<file path="src/rtl/au_scheduler.sv">
// Round-robin sequencer for the shared 4-bit arithmetic unit: grants one of two
// requesters, holds its operands on the unit for a settle window, returns F tagged with the ID.

module arithmetic_unit (
  input  logic [3:0] x2,
  input  logic [3:0] x1,
  input  logic [3:0] x0,
  output logic [3:0] f
);
  // x2[0] selects subtract (x1 - x0) versus add (x1 + x0), modulo 16
  assign f = x2[0] ? (x1 - x0) : (x1 + x0);
endmodule

module au_scheduler #(
  parameter int EXEC_CYCLES = 1
) (
  input  logic       clk,
  input  logic       rst_n,
  input  logic [1:0] req_valid,
  output logic [1:0] req_ready,
  input  logic [3:0] req0_x2,
  input  logic [3:0] req0_x1,
  input  logic [3:0] req0_x0,
  input  logic [3:0] req1_x2,
  input  logic [3:0] req1_x1,
  input  logic [3:0] req1_x0,
  output logic       resp_valid,
  input  logic       resp_ready,
  output logic [3:0] resp_data,
  output logic       resp_id,
  output logic       busy
);

  typedef enum logic [1:0] {IDLE, EXEC, RESP} state_t;

  localparam logic [3:0] CNT_LOAD = 4'(EXEC_CYCLES - 1);

  state_t     state_q, state_d;
  logic [3:0] cnt_q, cnt_d;
  logic [3:0] x2_q, x2_d, x1_q, x1_d, x0_q, x0_d;
  logic       id_q, id_d;
  logic       last_q, last_d;
  logic [3:0] resp_data_q, resp_data_d;
  logic       busy_q, busy_d;
  logic [1:0] grant;
  logic [3:0] unit_f;

  arithmetic_unit u_unit (
    .x2 (x2_q),
    .x1 (x1_q),
    .x0 (x0_q),
    .f  (unit_f)
  );

  // On a tie the requester that did not win last time is granted
  always_comb begin
    grant = 2'b00;
    case (req_valid)
      2'b01:   grant = 2'b01;
      2'b10:   grant = 2'b10;
      2'b11:   grant = last_q ? 2'b01 : 2'b10;
      default: grant = 2'b00;
    endcase
  end

  assign req_ready = (state_q == IDLE) ? grant : 2'b00;

  always_comb begin
    state_d     = state_q;
    cnt_d       = cnt_q;
    x2_d        = x2_q;
    x1_d        = x1_q;
    x0_d        = x0_q;
    id_d        = id_q;
    last_d      = last_q;
    resp_data_d = resp_data_q;
    case (state_q)
      IDLE: begin
        if (req_ready != 2'b00) begin
          id_d    = req_ready[1];
          last_d  = req_ready[1];
          x2_d    = req_ready[1] ? req1_x2 : req0_x2;
          x1_d    = req_ready[1] ? req1_x1 : req0_x1;
          x0_d    = req_ready[1] ? req1_x0 : req0_x0;
          cnt_d   = CNT_LOAD;
          state_d = EXEC;
        end
      end
      EXEC: begin
        if (cnt_q == 4'd0) begin
          resp_data_d = unit_f;
          state_d     = RESP;
        end else begin
          cnt_d = cnt_q - 4'd1;
        end
      end
      RESP: begin
        if (resp_ready) state_d = IDLE;
      end
      default: state_d = IDLE;
    endcase
    busy_d = (state_d != IDLE);
  end

  always_ff @(posedge clk or negedge rst_n) begin
    if (!rst_n) begin
      state_q     <= IDLE;
      cnt_q       <= 4'd0;
      x2_q        <= 4'd0;
      x1_q        <= 4'd0;
      x0_q        <= 4'd0;
      id_q        <= 1'b0;
      last_q      <= 1'b1;
      resp_data_q <= 4'd0;
      busy_q      <= 1'b0;
    end else begin
      state_q     <= state_d;
      cnt_q       <= cnt_d;
      x2_q        <= x2_d;
      x1_q        <= x1_d;
      x0_q        <= x0_d;
      id_q        <= id_d;
      last_q      <= last_d;
      resp_data_q <= resp_data_d;
      busy_q      <= busy_d;
    end
  end

  assign resp_valid = (state_q == RESP);
  assign resp_data  = resp_data_q;
  assign resp_id    = id_q;
  assign busy       = busy_q;

endmodule

</file>
<file path="config.mk">
export PLATFORM = asap7
export DESIGN_NAME = au_scheduler
export DESIGN_NICKNAME = d
export VERILOG_FILES = /design/src/rtl/au_scheduler.sv
export SDC_FILE = /design/constraint.sdc
export NUM_CORES = 1
export LEC_CHECK = 0
export ABC_AREA = 0
export BUFFER_PORTS_ARGS = -buffer_cell BUFx2_ASAP7_75t_R
export CORE_ASPECT_RATIO = 0.8
export CORE_MARGIN = 0.5
export CORE_UTILIZATION = 40
export CORNER = TC
export CTS_CLUSTER_SIZE = 28
export DETAILED_ROUTE_END_ITERATION = 6
export PLACE_DENSITY = 0.78
export REMOVE_ABC_BUFFERS = 1
export SYNTH_ARGS = -nofsm -noshare
export SYNTH_HDL_FRONTEND = slang
export SYNTH_HIERARCHICAL = 1
export SYNTH_MINIMUM_KEEP_SIZE = 0
export SYNTH_SLANG_ARGS = --single-unit
</file>
<file path="constraint.sdc">
# times in ps, capacitances in fF
create_clock -name clk -period 330 [get_ports clk]
set_input_delay 33 -clock clk [delete_from_list [all_inputs] [get_ports clk]]
set_output_delay 33 -clock clk [all_outputs]
set_load 2 [all_outputs]
</file>
After elaboration in Yosys (flattened, before gate mapping)
Cells that the tools add are included.
{"block": "totals", "in_bits": 29, "out_inout_bits": 9, "wordCells": 41, "regBits": 22}
{"block": "op_classes", "muxes": 14, "n_eq_ne": 7, "n_addsub": 3, "reduce_logical": 8}
{"cell": "4-bit 2-to-1 mux", "count": 5}
{"cell": "2-bit one-hot mux with 3 select lines", "count": 2}
{"cell": "2-bit 2-to-1 mux", "count": 5}
{"cell": "4-bit one-hot mux with 2 select lines", "count": 1}
{"cell": "2-bit equality test, second input constant", "count": 3}
{"cell": "2-bit nonzero test", "count": 3}
{"cell": "4-bit adder", "count": 1}
{"cell": "2-bit by 1-bit equality test with 1-bit output, second input constant", "count": 2}
{"cell": "4-bit logical NOT", "count": 1}
{"cell": "2-bit AND reduction", "count": 2}
{"cell": "4-bit by 1-bit subtractor with 4-bit output, second input constant", "count": 1}
{"cell": "4-bit subtractor", "count": 1}
{"cell": "3-bit AND reduction", "count": 1}
{"cell": "2-bit logical NOT", "count": 1}
{"cell": "2-bit by 1-bit inequality test with 1-bit output, second input constant", "count": 1}
{"cell": "2-bit inequality test, second input constant", "count": 1}
{"cell": "1-bit 2-to-1 mux", "count": 1}

Logic depth before layout (Yosys ltp)
Gate-level depths: netlist of run 1.
{"block": "depth", "depth_word": 7, "depth_mapped": 11, "depth_no_buf": 11}

By module
The synthesis of run 1 kept the hierarchy.
{"mod": "au_scheduler", "area_per_inst_um2": 19.362, "seq_area_each_um2": 9.477, "instances": 1, "cells_each": 138}
{"mod": "arithmetic_unit", "area_per_inst_um2": 2.114, "seq_area_each_um2": 0.000, "instances": 1, "cells_each": 19}

Least setup slack after synthesis of run 1
Ideal clock, no wire load.
{"block": "synth_timing", "kind": "register to register", "start": "register x0_q[0]", "end": "register resp_data_q[3], in the netlist resp_data[3]", "slack_ps": 9.0, "setup_ps": 19.3, "t_arrival_ps": 301.7, "path_buffers": 0, "required_time_ps": 310.7, "period_less_slack_ps": 321.0, "path_stages_with_launch": 11, "cell_sequence": "DFFASRHQNx1 > INVx1 > AND2x2 > XNOR2x2 > FAx1 > INVx1 > FAx1 > XNOR2x1 > XNOR2x1 > XNOR2x1 > AO21x1"}
{"block": "synth_between", "elab_chain_cells": 2, "word_cells_on_any_way": 3, "classes_between": "2 x add/sub; 1 x mux"}
{"item": "start: declaration", "line_no": "40", "rtl": "logic [3:0] x2_q, x2_d, x1_q, x1_d, x0_q, x0_d;"}
{"item": "start signal: assignment", "line_no": "111", "rtl": "x0_q <= 4'd0;"}
{"item": "start signal: assignment", "line_no": "121", "rtl": "x0_q <= x0_d;"}
{"item": "4-bit adder or 4-bit subtractor (tied branches)", "line_no": "11", "rtl": "assign f = x2[0] ? (x1 - x0) : (x1 + x0);"}
{"item": "4-bit 2-to-1 mux (*)", "line_no": "11"}
{"item": "named net unit_f[3]", "line_no": "46", "rtl": "logic [3:0] unit_f;"}
{"item": "end signal: assignment", "line_no": "124", "rtl": "resp_data_q <= resp_data_d;"}
{"item": "end: declaration", "line_no": "43", "rtl": "logic [3:0] resp_data_q, resp_data_d;"}
Mark *: on every way through the listed nets, which the timed path passes. The rest lies on a longest branch.
A chain may end at the register's enable or synchronous reset.

Worst setup path in the final report of run 1
Same ends and word-level chain as after synthesis.

==> flow_summary.toml, run 1 <==
[die]
initial_core_util_pct = 42.1
die_x_um = 8.77
io_pins = 38
core-area_sq_um = 45.9
die_area_sq_um = 63.3
num_rows = 22
die_h_um = 7.22

[power]
leakage_nw = 14.5
vdd_drop_max_mv = 6.31
power.density_nw_per_um2 = 19700

[clocking]
cts_tree = "done"
cts_resized = 0
path_clk_slew_ps = 36
cts_setup_buffers = 0
cts_root_buf = "BUFx2"
ctsLongestPathBuffers = 2
cts_made_buffers = 3
clk_latency_ps = 47
clock-sinks = 22
htreeDepth = 1

[grt]
first_global_vias = 1120
grt_overflow = 0
grt_pass1_wl_um = 487
grt_max_degree = 23
grt_use_total_pct = 6.13

[layout]
syn2layout_area_growth_pct = 20.0
n_fill_cell = 275
layoutNonFillerInstCount = 235
fin_util_pct = 50.6
diodes = 0
layout.nets = 224
drive_gt1_share_pct = 32.5

[timing]
hold_viol = 0
setup_viol = 0
fmax_mhz = 3140
fin_crit_ps = 318
grt_setup_unrepaired = "false"
final_max_slew_viol_count = 0
skew_ps = 4.61
final.setup.tns_ps = 0
slew_headroom_pct = 60.0
fin_crit_sh_pct = 96.4
tightest_slew_ps = 128

[drt]
viasPerCell = 5.52
vias = 1297
routed_wl_um = 292
dr.pass1.iters = 2
wl_per_cell_um = 1.24
wl_m3_um = 127
wirelength_m2_um = 130
drt_iter0_drc = 28
ant_nets = 0
wl_m4_um = 26
drc = 0

[worst_setup_path]
endpoint_kind = "register"
path_cells = "INVx1, AND2x2, XNOR2x2, FAx1, INVx1, FAx1, XNOR2x1, XNOR2x1, XNOR2x1, AO21x1"
crit_top_cell = "XNOR2x1"
cp_data_arrival_time_ps = 349
crit_family = "XOR/XNOR gates"
required_ps = 361
start_kind = "register"
slowest_delay_ps = 62
r2r_setup_slack_ps = 12
path_class = "reg -> reg"
cp_max_fo = 2
crit_buf_inv = 2
critical-path-slowest-cell = "DFFASRHQNx1"

[run_status]
status = "completed"

[worst_hold_path]
hold_class = "in -> async"

[job]
maxCapViolCount = 0

[synthesis]
synthesis.area_sq_um = 19.3
yosysWarnings = 33
syn_avg_cell_area_sq_um = 0.136
syn-instance-count = 142

[placement]
dp.cells = 231
port_buffers = 31
gp_congestion = 0.475
dpl.hpwl_um = 229
cell usage in the layout, fill, tap and decap left out, types with 5 or more instances in the layout:
cell type,n
AO21x1,6
BUFx2,35
DFFASRHQNx1,22
INVx1,30
NOR2x1,7
OA211x2,12
OAI21x1,5
OR3x1,21
TIEHIx1,22
area by class of cell:
type	instances	area (sq um)	area share, %
well taps	44	1.28	5.53
tie cells	22	0.962	4.15
repair buffers	34	2.51	10.8
clock buffers	3	0.219	0.943
inverters	32	1.46	6.29
flip-flops and latches	22	8.34	36.0
multi-input cells	78	8.43	36.3
registers in the layout, summed over array words and instances, names as in the netlist:
register,count
x2_q,1
resp_data,4
state_q,2
x0_q,4
last_q,1
x1_q,4
resp_id,1
busy,1
cnt_q,4
worst paths after layout:
path | startpoint | endpoint | cells past startpoint
min | rst_n | cnt_q[0] | 2
max reg2reg | x0_q[0] | resp_data[3] | 10
max | x0_q[0] | resp_data[3] | 10
min reg2reg | resp_id | resp_id | 1
min in group clk | req_valid[1] | last_q | 3
max in group asynchronous | rst_n | last_q | 2
report_power, final:
part | internal, mW | switching, mW
combinational | 0.140 | 0.140
clock | 0.00955 | 0.0226
sequential | 0.122 | 0.0243
metrics by stage:
step / power, mW / hold slack, ps / area, sq um / setup slack (ps)
floorplan: 0.382 / 6.33 / 19.2 / 8.22
global placement: 0.426 / 51.2 / 22.9 / 15.2
detailed placement: 0.430 / 51.6 / 22.9 / 14.1
global route: 0.478 / 8.11 / 23.2 / 0.811
finish: 0.458 / 6.50 / 23.2 / 12.0
CTS: 0.460 / 8.83 / 23.2 / 11.6
per-layer routing:
metal  vias up  share of wire, %  global-route usage (%)
M6           0                 0                       0
M4          13               8.9                    1.44
M2         682                45                    15.6
M5           0               2.4                    2.21
M7           -                 0                       0
M3          80                43                    11.0
M1         522                 -                       -
what timing repair did:
| item | 4_1_cts | 5_1_grt |
|---|---|---|
| hold endpoints to repair | 21 | 0 |
| hold buffers | 1 | 0 |
| endpoints found under the setup margin | 0 | 0 |
No activity file was read; power rests on OpenSTA's default activity.
==> inputs of run 2 (changes only) <==
--- a/config.mk
+++ b/config.mk
@@ -6,14 +6,14 @@
 export NUM_CORES = 1
 export LEC_CHECK = 0
 export ABC_AREA = 0
-export BUFFER_PORTS_ARGS = -buffer_cell BUFx2_ASAP7_75t_R
 export CORE_ASPECT_RATIO = 0.8
 export CORE_MARGIN = 0.5
 export CORE_UTILIZATION = 40
 export CORNER = TC
 export CTS_CLUSTER_SIZE = 28
 export DETAILED_ROUTE_END_ITERATION = 6
-export PLACE_DENSITY = 0.78
+export DONT_BUFFER_PORTS = 1
+export PLACE_DENSITY = 0.71
 export REMOVE_ABC_BUFFERS = 1
 export SYNTH_ARGS = -nofsm -noshare
 export SYNTH_HDL_FRONTEND = slang
==> run 2 against run 1 <==
Sequential share of layout area increased by 3.1 points. Die area stayed put. Critical endpoint unchanged. Clock power up 35%. Via count fell by 4.7%. Highest routed layer unchanged.
==> flow_summary.toml, run 2 (same netlist as run 1, synthesis figures left out) <==
[run_status]
status = "completed"

[clocking]
clock-sinks = 22
cts_tree = "done"
clk_latency_ps = 48
htreeDepth = 1
cts_setup_buffers = 0
path_clk_slew_ps = 38
cts_made_buffers = 3
cts_root_buf = "BUFx2"
ctsLongestPathBuffers = 2

[placement]
dpl.hpwl_um = 239
dpl_worst_slack_ps = 10.5
gp_congestion = 0.497
dpl_cell_area_sq_um = 20.6
dp.cells = 200
port_buffers = 0

[job]
maxCapViolCount = 0

[worst_setup_path]
start_kind = "register"
required_ps = 366
cp_data_arrival_time_ps = 355
endpoint_kind = "register"
cp_max_fo = 2
path_class = "reg -> reg"

[drt]
vias = 1236
routed_wl_um = 304
drt_iter0_drc = 49
dr.pass1.iters = 2
viasPerCell = 5.94
drc = 0
wl_per_cell_um = 1.46
ant_nets = 0

[power]
leakage_nw = 12.7
p_total_mw = 0.453
vdd_drop_max_mv = 6.23
power.density_nw_per_um2 = 21200

[grt]
first_global_vias = 1173
grt_pass1_wl_um = 503
grt_use_total_pct = 6.24
grt_max_degree = 23
grt_overflow = 0

[timing]
grt_setup_unrepaired = "true"
fin_crit_sh_pct = 96.8
final_max_slew_viol_count = 0
fin_crit_ps = 319
fmax_mhz = 3130
final.setup.tns_ps = 0
slew_headroom_pct = 60.9
fin_ws_ps = 10.6
skew_ps = 3.82
hold_viol = 0
setup_viol = 0
tightest_slew_ps = 125

[die]
io_pins = 38
die_x_um = 8.77
die_h_um = 7.22
die_area_sq_um = 63.3
initial_core_util_pct = 42.1
core-area_sq_um = 45.9
num_rows = 22

[layout]
layout.nets = 196
syn2layout_area_growth_pct = 10.3
diodes = 0
layout_commonest_cell = "INVx1"
final_area_sq_um = 21.3
drive_gt1_share_pct = 21.3
final_cell_mix = "INVx1 (30), DFFASRHQNx1 (22), TIEHIx1 (22)"
layoutNonFillerInstCount = 208

[worst_hold_path]
hold_class = "in -> reg"
[run 2: changes by cell type in the layout (fill, tap and decap cells not counted)]
cell / before / now
BUFx2: 35 / 7
BUFx8: 0 / 1
[run 2: cell type report]
type	count	area (sq um)
Tie cell	22	0.962
Sequential cell	22	8.34
Tap cell	44	1.28
Multi-Input combinational cell	78	8.43
Clock buffer	4	0.394
Timing Repair Buffer	6	0.467
Inverter	32	1.46
Fill cell	238	24.5
[run 2: path summary, 6_finish.rpt]
path                            slack, ps  cells past startpoint            to       start
worst max-delay path                   11                     11  resp_data[3]     x2_q[0]
worst min-delay path                    1                      4          busy  resp_ready
worst max register to register         11                     11  resp_data[3]     x2_q[0]
worst min register to register         56                      1       resp_id     resp_id
max in group asynchronous             273                      2        last_q       rst_n
min in group asynchronous               7                      2       resp_id       rst_n
[run 2: metrics by stage]
step / hold slack, ps / util (%)
final: 1.44 / 46.5
after global routing: 1.59 / 46.5
after CTS: 0.969 / 46.5
after detailed placement: 8.60 / 45.0
after global placement: 8.04 / 45.0
after floorplan: 6.33 / -
[run 2: power by group]
group          switching (mW)  total [mW]  internal, mW
Sequential             0.0237       0.145         0.121
Clock                  0.0240      0.0436        0.0196
Combinational           0.137       0.264         0.127
Total                   0.185       0.453         0.268
[run 2: timing repair]
item,4_1_cts,5_1_grt
resized for setup,0,0
hold buffers,4,0
setup endpoints to repair,0,1
endpoints found under the hold margin,23,0
[run 2: worst max-delay path: stages (launching register included)]
cell         delay (ps)
DFFASRHQNx1          61
INVx1                12
INVx1                 9
AND2x2               20
XNOR2x2              37
FAx1                 23
INVx1                17
FAx1                 30
XNOR2x1              30
XNOR2x1              26
XNOR2x1              23
AO21x1               19
[run 2: layer usage]
layer,global-route usage (%),wire length [um],share of wire (%)
M2,14.4,117,38
M3,12.1,144,47
M4,1.57,22,7.2
M5,2.57,20,6.6
M6,0,0,0
M7,0,0,0
==> inputs of run 3 (changes only) <==
--- a/config.mk
+++ b/config.mk
@@ -5,7 +5,7 @@
 export SDC_FILE = /design/constraint.sdc
 export NUM_CORES = 1
 export LEC_CHECK = 0
-export ABC_AREA = 0
+export ABC_AREA = 1
 export CORE_ASPECT_RATIO = 0.8
 export CORE_MARGIN = 0.5
 export CORE_UTILIZATION = 40
==> run 3 against run 2 <==
Cell count is 30% higher. Total power grew 27%. Synthesized cell count rose by 20%. Global-route usage up 0.45 points.
==> flow_summary.toml, run 3 <==
[worst_setup_path]
cp_max_fo = 3
endpoint_kind = "register"
cp_data_arrival_time_ps = 351
path_class = "reg -> reg"
required_ps = 363
start_kind = "register"

[placement]
dpl.hpwl_um = 236
port_buffers = 0
gp_congestion = 0.488

[die]
die_area_sq_um = 71.2
initial_core_util_pct = 41.3
die_h_um = 7.65
die_x_um = 9.31
io_pins = 38
num_rows = 24
core-area_sq_um = 53.5

[timing]
final_max_slew_viol_count = 0
fin_crit_ps = 318
slew_headroom_pct = 53.3
grt_setup_unrepaired = "false"
fmax_mhz = 3140
fin_crit_sh_pct = 96.4
final.setup.tns_ps = 0
hold_viol = 0
setup_viol = 0
tightest_slew_ps = 150
skew_ps = 5.09
hold_slack_ps = 3.41

[grt]
grt_overflow = 0
first_global_vias = 1467
grt_pass1_wl_um = 602
grt_max_degree = 23
grt_use_total_pct = 6.69

[clocking]
path_clk_slew_ps = 42
clock-sinks = 22
htreeDepth = 1
cts_tree = "done"
clk_latency_ps = 50
ctsLongestPathBuffers = 2
cts_made_buffers = 3
cts_root_buf = "BUFx2"

[drt]
wl_m3_um = 176
top_layer = "M5"
wirelength_m2_um = 136
dr.pass1.iters = 2
ant_nets = 0
routed_wl_um = 337
viasPerCell = 5.35
wl_per_cell_um = 1.25
vias = 1445
drt_iter0_drc = 12
drc = 0
wl_m4_um = 14

[power]
vdd_drop_max_mv = 4.11
leakage_nw = 15.7
power.density_nw_per_um2 = 21900

[synthesis]
syn-instance-count = 171
synthesis.area_sq_um = 22.1
yosysWarnings = 33
syn_avg_cell_area_sq_um = 0.129

[run_status]
status = "completed"

[worst_hold_path]
hold_class = "in -> async"

[layout]
layout_commonest_cell = "INVx1"
final_cell_mix = "INVx1 (43), BUFx2 (33), OAI21x1 (24)"
drive_gt1_share_pct = 26.6
diodes = 0
syn2layout_area_growth_pct = 18.6
n_fill_cell = 296
layout.nets = 254

[job]
maxCapViolCount = 0
-- run 3: power breakdown --
part           switching [mW]  internal (mW)  total [mW]
registers              0.0218          0.127       0.149
clock network          0.0262         0.0108      0.0369
logic                   0.223          0.166       0.389
total                   0.271          0.304       0.575
-- run 3: timing repair --
item | CTS | global route
endpoints found under the setup margin | 0 | 1
resized for setup | 0 | 1
hold endpoints to repair | 33 | 0
hold buffers | 30 | 0
setup buffers | 0 | 1
-- run 3: worst paths after layout --
| check | startpoint | end | slack [ps] | cells after the start |
|---|---|---|---|---|
| setup / recovery | x2_q[0] | resp_data[3] | 12 | 12 |
| hold / removal | rst_n | cnt_q[1] | 3 | 2 |
| setup reg to reg | x2_q[0] | resp_data[3] | 12 | 12 |
| hold reg to reg | cnt_q[3] | cnt_q[3] | 61 | 1 |
| max in group asynchronous | rst_n | last_q | 269 | 2 |
| min in group clk | req1_x0[3] | x0_q[3] | 8 | 4 |
-- run 3: layer usage --
layer,vias up,GRT usage (%)
M6,0,0
M4,18,1.55
M2,786,14.5
M3,55,14.7
M5,0,1.53
M7,-,0
M1,586,-
-- run 3: through the flow --
step	setup WS [ps]	instances	util [%]	instance area, sq um	power (mW)
3_5_place_dp	10.8	235	44.2	23.7	0.500
6_report	11.7	270	49.0	26.2	0.575
4_1_cts	4.16	269	48.8	26.1	0.574
5_1_grt	1.79	270	49.0	26.2	0.603
2_1_floorplan	20.2	185	-	22.1	0.468
3_3_place_gp	11.8	235	44.2	23.7	0.497
-- run 3: final cells by class --
class	count	area [sq um]	share of cell area, %
multi-input combinational	97	10.8	41.3
sequential	22	8.34	31.8
timing repair buffer	33	2.45	9.34
inverter	44	1.94	7.40
tap	48	1.40	5.34
tie	22	0.962	3.67
clock buffer	3	0.219	0.834
clock inverter	1	0.0729	0.278
-- run 3: critical path, stage by stage, from the launching register on --
cell and delay [ps]:
DFFASRHQNx1 62, INVx1 15, INVx1 14, OA21x2 23, OAI21x1 9, OA21x2 26, FAx1 19, INVx1 19
FAx1 23, XOR2x2 39, XOR2x1 23, NAND3x1 13, NAND2x1 16
